[src/rtl/fir_seq_ctrl.sv]
// ============================================================================
// fir_seq_ctrl : time-multiplexed FIR controller, one MAC per cycle over TAPS.
// Optional macro FIR_SAT_EN: 64-bit products/accumulator, saturating result.
// Revision: 1.0
// ============================================================================
`default_nettype none

module fir_seq_ctrl #(
   parameter int TAPS  = 5,
   parameter int IDX_W = 3
) (
   input  logic             clock,
   input  logic             reset,
   input  logic             io_cmd_valid,
   output logic             io_cmd_ready,
   input  logic [1:0]       io_cmd_op,
   input  logic [IDX_W-1:0] io_cmd_idx,
   input  logic [31:0]      io_cmd_data,
   output logic             io_rsp_valid,
   input  logic             io_rsp_ready,
   output logic [31:0]      io_rsp_data,
   output logic             io_busy
);

   localparam int CNT_W = (TAPS > 1) ? $clog2(TAPS) : 1;

   localparam logic [1:0] OP_LOAD  = 2'd0;
   localparam logic [1:0] OP_PUSH  = 2'd1;
   localparam logic [1:0] OP_READ  = 2'd2;
   localparam logic [1:0] OP_CLEAR = 2'd3;

   localparam logic [CNT_W-1:0] LAST_TAP = CNT_W'(TAPS - 1);

`ifdef FIR_SAT_EN
   localparam int ACC_W = 64;
`else
   localparam int ACC_W = 32;
`endif

   typedef enum logic [1:0] {
      ST_IDLE = 2'd0,
      ST_MAC  = 2'd1,
      ST_RESP = 2'd2
   } state_t;

   state_t           state_q, state_d;
   logic [31:0]      coef_q [TAPS];
   logic [31:0]      coef_d [TAPS];
   logic [31:0]      x_q    [TAPS];
   logic [31:0]      x_d    [TAPS];
   logic [ACC_W-1:0] acc_q, acc_d;
   logic [31:0]      result_q, result_d;
   logic [31:0]      rsp_data_q, rsp_data_d;
   logic [CNT_W-1:0] cnt_q, cnt_d;

   logic [31:0]      coef_sel;
   logic [31:0]      x_sel;
   logic [ACC_W-1:0] prod;
   logic [ACC_W-1:0] acc_sum;
   logic [31:0]      result_next;
   logic             cmd_fire;
   logic             idx_ok;

   assign coef_sel = coef_q[cnt_q];
   assign x_sel    = x_q[cnt_q];
   assign cmd_fire = io_cmd_valid && (state_q == ST_IDLE);
   assign idx_ok   = (32'(io_cmd_idx) < 32'(TAPS));

`ifdef FIR_SAT_EN
   // Sign-extended operands give the exact signed 64-bit product.
   assign prod    = {{32{coef_sel[31]}}, coef_sel} * {{32{x_sel[31]}}, x_sel};
   assign acc_sum = acc_q + prod;

   always_comb begin
      logic signed [63:0] s;
      s = $signed(acc_sum);
      if (s > 64'sd2147483647) begin
         result_next = 32'h7FFF_FFFF;
      end else if (s < -64'sd2147483648) begin
         result_next = 32'h8000_0000;
      end else begin
         result_next = s[31:0];
      end
   end
`else
   // Low 32 bits of a signed product do not depend on signedness.
   assign prod        = coef_sel * x_sel;
   assign acc_sum     = acc_q + prod;
   assign result_next = acc_sum;
`endif

   always_comb begin
      state_d    = state_q;
      coef_d     = coef_q;
      x_d        = x_q;
      acc_d      = acc_q;
      result_d   = result_q;
      rsp_data_d = rsp_data_q;
      cnt_d      = cnt_q;

      case (state_q)
         ST_IDLE: begin
            if (cmd_fire) begin
               case (io_cmd_op)
                  OP_LOAD: begin
                     if (idx_ok) begin
                        coef_d[io_cmd_idx] = io_cmd_data;
                     end
                  end
                  OP_PUSH: begin
                     for (int i = TAPS - 1; i >= 1; i--) begin
                        x_d[i] = x_q[i-1];
                     end
                     x_d[0]  = io_cmd_data;
                     acc_d   = '0;
                     cnt_d   = '0;
                     state_d = ST_MAC;
                  end
                  OP_READ: begin
                     rsp_data_d = result_q;
                     state_d    = ST_RESP;
                  end
                  OP_CLEAR: begin
                     for (int i = 0; i < TAPS; i++) begin
                        x_d[i] = '0;
                     end
                     result_d = '0;
                  end
                  default: begin
                  end
               endcase
            end
         end
         ST_MAC: begin
            acc_d = acc_sum;
            if (cnt_q == LAST_TAP) begin
               result_d = result_next;
               state_d  = ST_IDLE;
            end else begin
               cnt_d = cnt_q + 1'b1;
            end
         end
         ST_RESP: begin
            if (io_rsp_ready) begin
               state_d = ST_IDLE;
            end
         end
         default: begin
            state_d = ST_IDLE;
         end
      endcase
   end

   always_ff @(posedge clock or negedge reset) begin
      if (!reset) begin
         state_q    <= ST_IDLE;
         acc_q      <= '0;
         result_q   <= '0;
         rsp_data_q <= '0;
         cnt_q      <= '0;
         for (int i = 0; i < TAPS; i++) begin
            coef_q[i] <= '0;
            x_q[i]    <= '0;
         end
      end else begin
         state_q    <= state_d;
         acc_q      <= acc_d;
         result_q   <= result_d;
         rsp_data_q <= rsp_data_d;
         cnt_q      <= cnt_d;
         for (int i = 0; i < TAPS; i++) begin
            coef_q[i] <= coef_d[i];
            x_q[i]    <= x_d[i];
         end
      end
   end

   assign io_cmd_ready = (state_q == ST_IDLE);
   assign io_busy      = (state_q == ST_MAC);
   assign io_rsp_valid = (state_q == ST_RESP);
   assign io_rsp_data  = rsp_data_q;

endmodule

`default_nettype wire
[config.mk]
export PLATFORM = asap7
export DESIGN_NAME = fir_seq_ctrl
export DESIGN_NICKNAME = d
export VERILOG_FILES = /design/src/rtl/fir_seq_ctrl.sv
export SDC_FILE = /design/constraint.sdc
export NUM_CORES = 2
export LEC_CHECK = 0
export ABC_AREA = 1
export BUFFER_PORTS_ARGS = -buffer_cell BUFx2_ASAP7_75t_R
export CAP_MARGIN = 25
export CORE_MARGIN = 3
export CORE_UTILIZATION = 23
export CORNER = TC
export DETAILED_ROUTE_END_ITERATION = 8
export PLACE_DENSITY = 0.38
export SLEW_MARGIN = 20
export SYNTH_ARGS = -nofsm -noshare
export SYNTH_HDL_FRONTEND = slang
export SYNTH_SLANG_ARGS = --single-unit
[constraint.sdc]
# times in ps, capacitances in fF
create_clock -name clock -period 1280 [get_ports clock]
set_input_delay 128 -clock clock [delete_from_list [all_inputs] [get_ports clock]]
set_output_delay 128 -clock clock [all_outputs]
set_load 0.5 [all_outputs]
==> metrics.txt <==
status=finished clean; largest fanout on the critical path=27; setup repair after global routing missed its margin=yes; final-layout worst hold slack=35.1 ps; yosys warns=1; critical path data arrival time=1304 ps; Final period util=97.0%; number of sinks handled by clock tree synthesis=421; net count of the finished layout=5,235; measured slew at the worst slew-check pin=243 ps; area occupied by multi-input gates=325 um2; routed length on M4=734 um; DR vias=35,800; last weighted congestion value of the routability-driven placer=0.565; via count of the first global-routing pass=32,600; Setup WS pre-CTS=13.1 ps; Hold Violations, Final=0; clock slew at reported path FFs=16 ps; netlist area before placement=544 um2; minimum setup slack in the final design=38.6 ps; FFs w/ async S/R, synth=100%; Relative slew margins=24.0%; max-cap check violation count=0; element type at the critical path start=flip-flop; area of the placeable core=2350 um2; post-detailed-routing wire length=14,600 um; final period demand of the worst path=1241 ps; routed length on M3=7030 um; aggregate global routing overflow=0; synthesized instance count=4,295; critical path class=flip-flop to flip-flop; Main synth FF type=DFFASRHQNx1; number of optimization iterations in the first detailed-route pass=4; min-delay worst type=input pin to async pin; final core area utilization=25.4%; length in cells of the worst reg-to-reg path=33; post-detailed-placement half-perimeter wirelength=11,000 um; footprint of the flip-flops and latches=160 um2; wire length of the first global-routing pass=21,300 um; register area share after synthesis=29.3%; Die Y-Extent=54.6 um; FP Rows=179; Setup Viol. Count Final=0; Setup Total Neg Slack=0 ps; Setup crit end kind=flip-flop; x dimension of the die=54.6 um; total clock buffers created by CTS=27; Top Ports=76; Mean Syn Cell Area=0.127 um2; CP max stage delay=105 ps; final setup skew=16.5 ps; antenna diode count=0; max-slew violation count=0; Port Buffer Count=75; # H-tree levels=1; cell type with the highest occurrence count on the critical path=FAx1; later-pin clock latency in the skew report=99 ps; starting density of the core=23.2%; final routed DRC violation total=0; Clock Tree Buf Depth=3; largest net degree at the start of global routing=140; number of different library cells in the post-synthesis netlist=41; full die area=2980 um2; FF-to-FF setup slack=39 ps; WL/cell=2.79 um; signed area change from the synthesized netlist to the final layout=9.78%; clock root buffer=BUFx16f; fraction of final layout cells sized beyond drive strength 1=21.4%; filler cell count in the final layout=10,800; data required time of the worst path=1343 ps; top achievable clock speed=0.806 GHz; Post-CTS Hold Buffers=0; Final ANT Viol Nets=0; Synth Register Bits=421; clock tree from TritonCTS=built; overall global routing resource usage=5.80%; CP max-delay cell=FAx1; post-route M2 wirelength=6640 um; Starting DRT DRC Count=765; via-per-instance ratio=6.84
cell families (layout without fill, tap and decap cells):
kind of cell | Yosys count | after routing | synth area share, %
and+or+nand+nor | 1277 | 1277 | 20.9
xor gates and xnor gates | 200 | 200 | 5.91
DFF | 421 | 421 | 29.3
adders and majority gates | 434 | 434 | 16.2
AOI/OAI and AO/OA | 804 | 804 | 16.6
buffers and inverters | 1158 | 1229 | 11.0
other | 1 | 421 | 0.00804
cell usage after synthesis (4+ instances only):
library cell	instances	share of area [%]
BUFx3	28	0.45
BUFx4f	4	0.086
NAND3x1	15	0.44
BUFx2	179	2.4
AOI21x1	51	1.1
XOR2x1	6	0.19
AO221x1	4	0.11
NOR3x1	8	0.24
OR3x1	11	0.18
BUFx12f	4	0.19
AO32x1	16	0.34
DFFASRHQNx1	421	29
NAND2x1	484	7.8
INVx1	924	7.4
FAx1	426	16
AOI211x1	19	0.61
OR2x2	5	0.080
AO22x1	161	3.9
AND3x1	43	0.69
XOR2x2	162	4.8
NAND2x2	7	0.19
OA21x2	117	2.2
AND2x2	377	6.1
AOI22x1	4	0.11
OAI21x1	245	5.3
XNOR2x2	31	0.91
BUFx6f	11	0.29
MAJx2	8	0.19
NOR2x1	322	5.2
AO21x1	183	2.9
placed cells by master (no fill, tap or decap), drive strengths merged:
cell type,synthesis,layout
AOI21,51,51
AO221,4,4
AOI211,19,19
CKINVDC,0,3
DFFASRHQN,421,421
NAND3,15,15
FA,426,426
NOR2,324,324
AO22,161,161
INV,929,935
AND2,377,377
NAND2,491,491
MAJ,8,8
XOR2,168,168
OAI21,245,245
AND4,3,3
XNOR2,32,32
OR3,11,11
BUF,229,291
TIEHI,1,421
OA21,117,117
AO31,1,1
AO32,16,16
AOI22,4,4
OA211,3,3
AND3,43,43
OR2,5,5
AO21,183,183
NOR3,8,8
critical path: cells and delay by family, from the launching register on:
family,cells,cell delay [ps]
AOI/OAI and AO/OA,5,101
xor gates and xnor gates,1,39
adders and majority gates,8,485
buffers and inverters,9,219
DFF,1,82
and+or+nand+nor,10,227
timing repair:
action,in CTS,in global routing
resized for setup,0,22
setup buffers,0,44
setup endpoints to repair,3,20
pin swaps,4,37
cloned,0,3
state kept, by name (all words and copies together), names as in the netlist:
register and cells:
cnt_q 3, acc_q 32, result_q 32, io_rsp_data 32, x_q 160, coef_q 160, state_q 2
metal layers:
metal,part of all wire [%],GRT usage [%],vias up
M3,48,11.6,1202
M6,0,0,0
M7,0,0,-
M1,-,-,12500
M5,1.4,0.539,0
M4,5.0,0.845,112
M2,45,15.1,21900
layout make-up:
class	instances	share of cell area (%)
sequential	421	26.7
clock inverter	9	0.229
clock buffer	38	2.21
timing repair buffer	253	4.28
multi-input combinational	2715	54.4
inverter	929	6.87
tie	421	3.08
tap	448	2.19
stage by stage:
| step | area [um2] | instances |
|---|---|---|
| after global routing | 597 | 5234 |
| after detailed placement | 576 | 5137 |
| after floorplan | 562 | 4715 |
| after global placement | 576 | 5137 |
| after CTS | 590 | 5184 |
| final | 597 | 5234 |
path summary, 6_finish.rpt:
kind / end / from
worst max register to register: result_q[27] / cnt_q[0]
worst min register to register: result_q[8] / result_q[8]
max in group asynchronous: x_q[91] / reset
worst min-delay path: acc_q[17] / reset
worst max-delay path: result_q[27] / cnt_q[0]
min in group clock: result_q[8] / result_q[8]
Power is left out: the tool's default activity adds up to more than one toggle a clock period on the data nets, which glitch-free logic cannot reach.
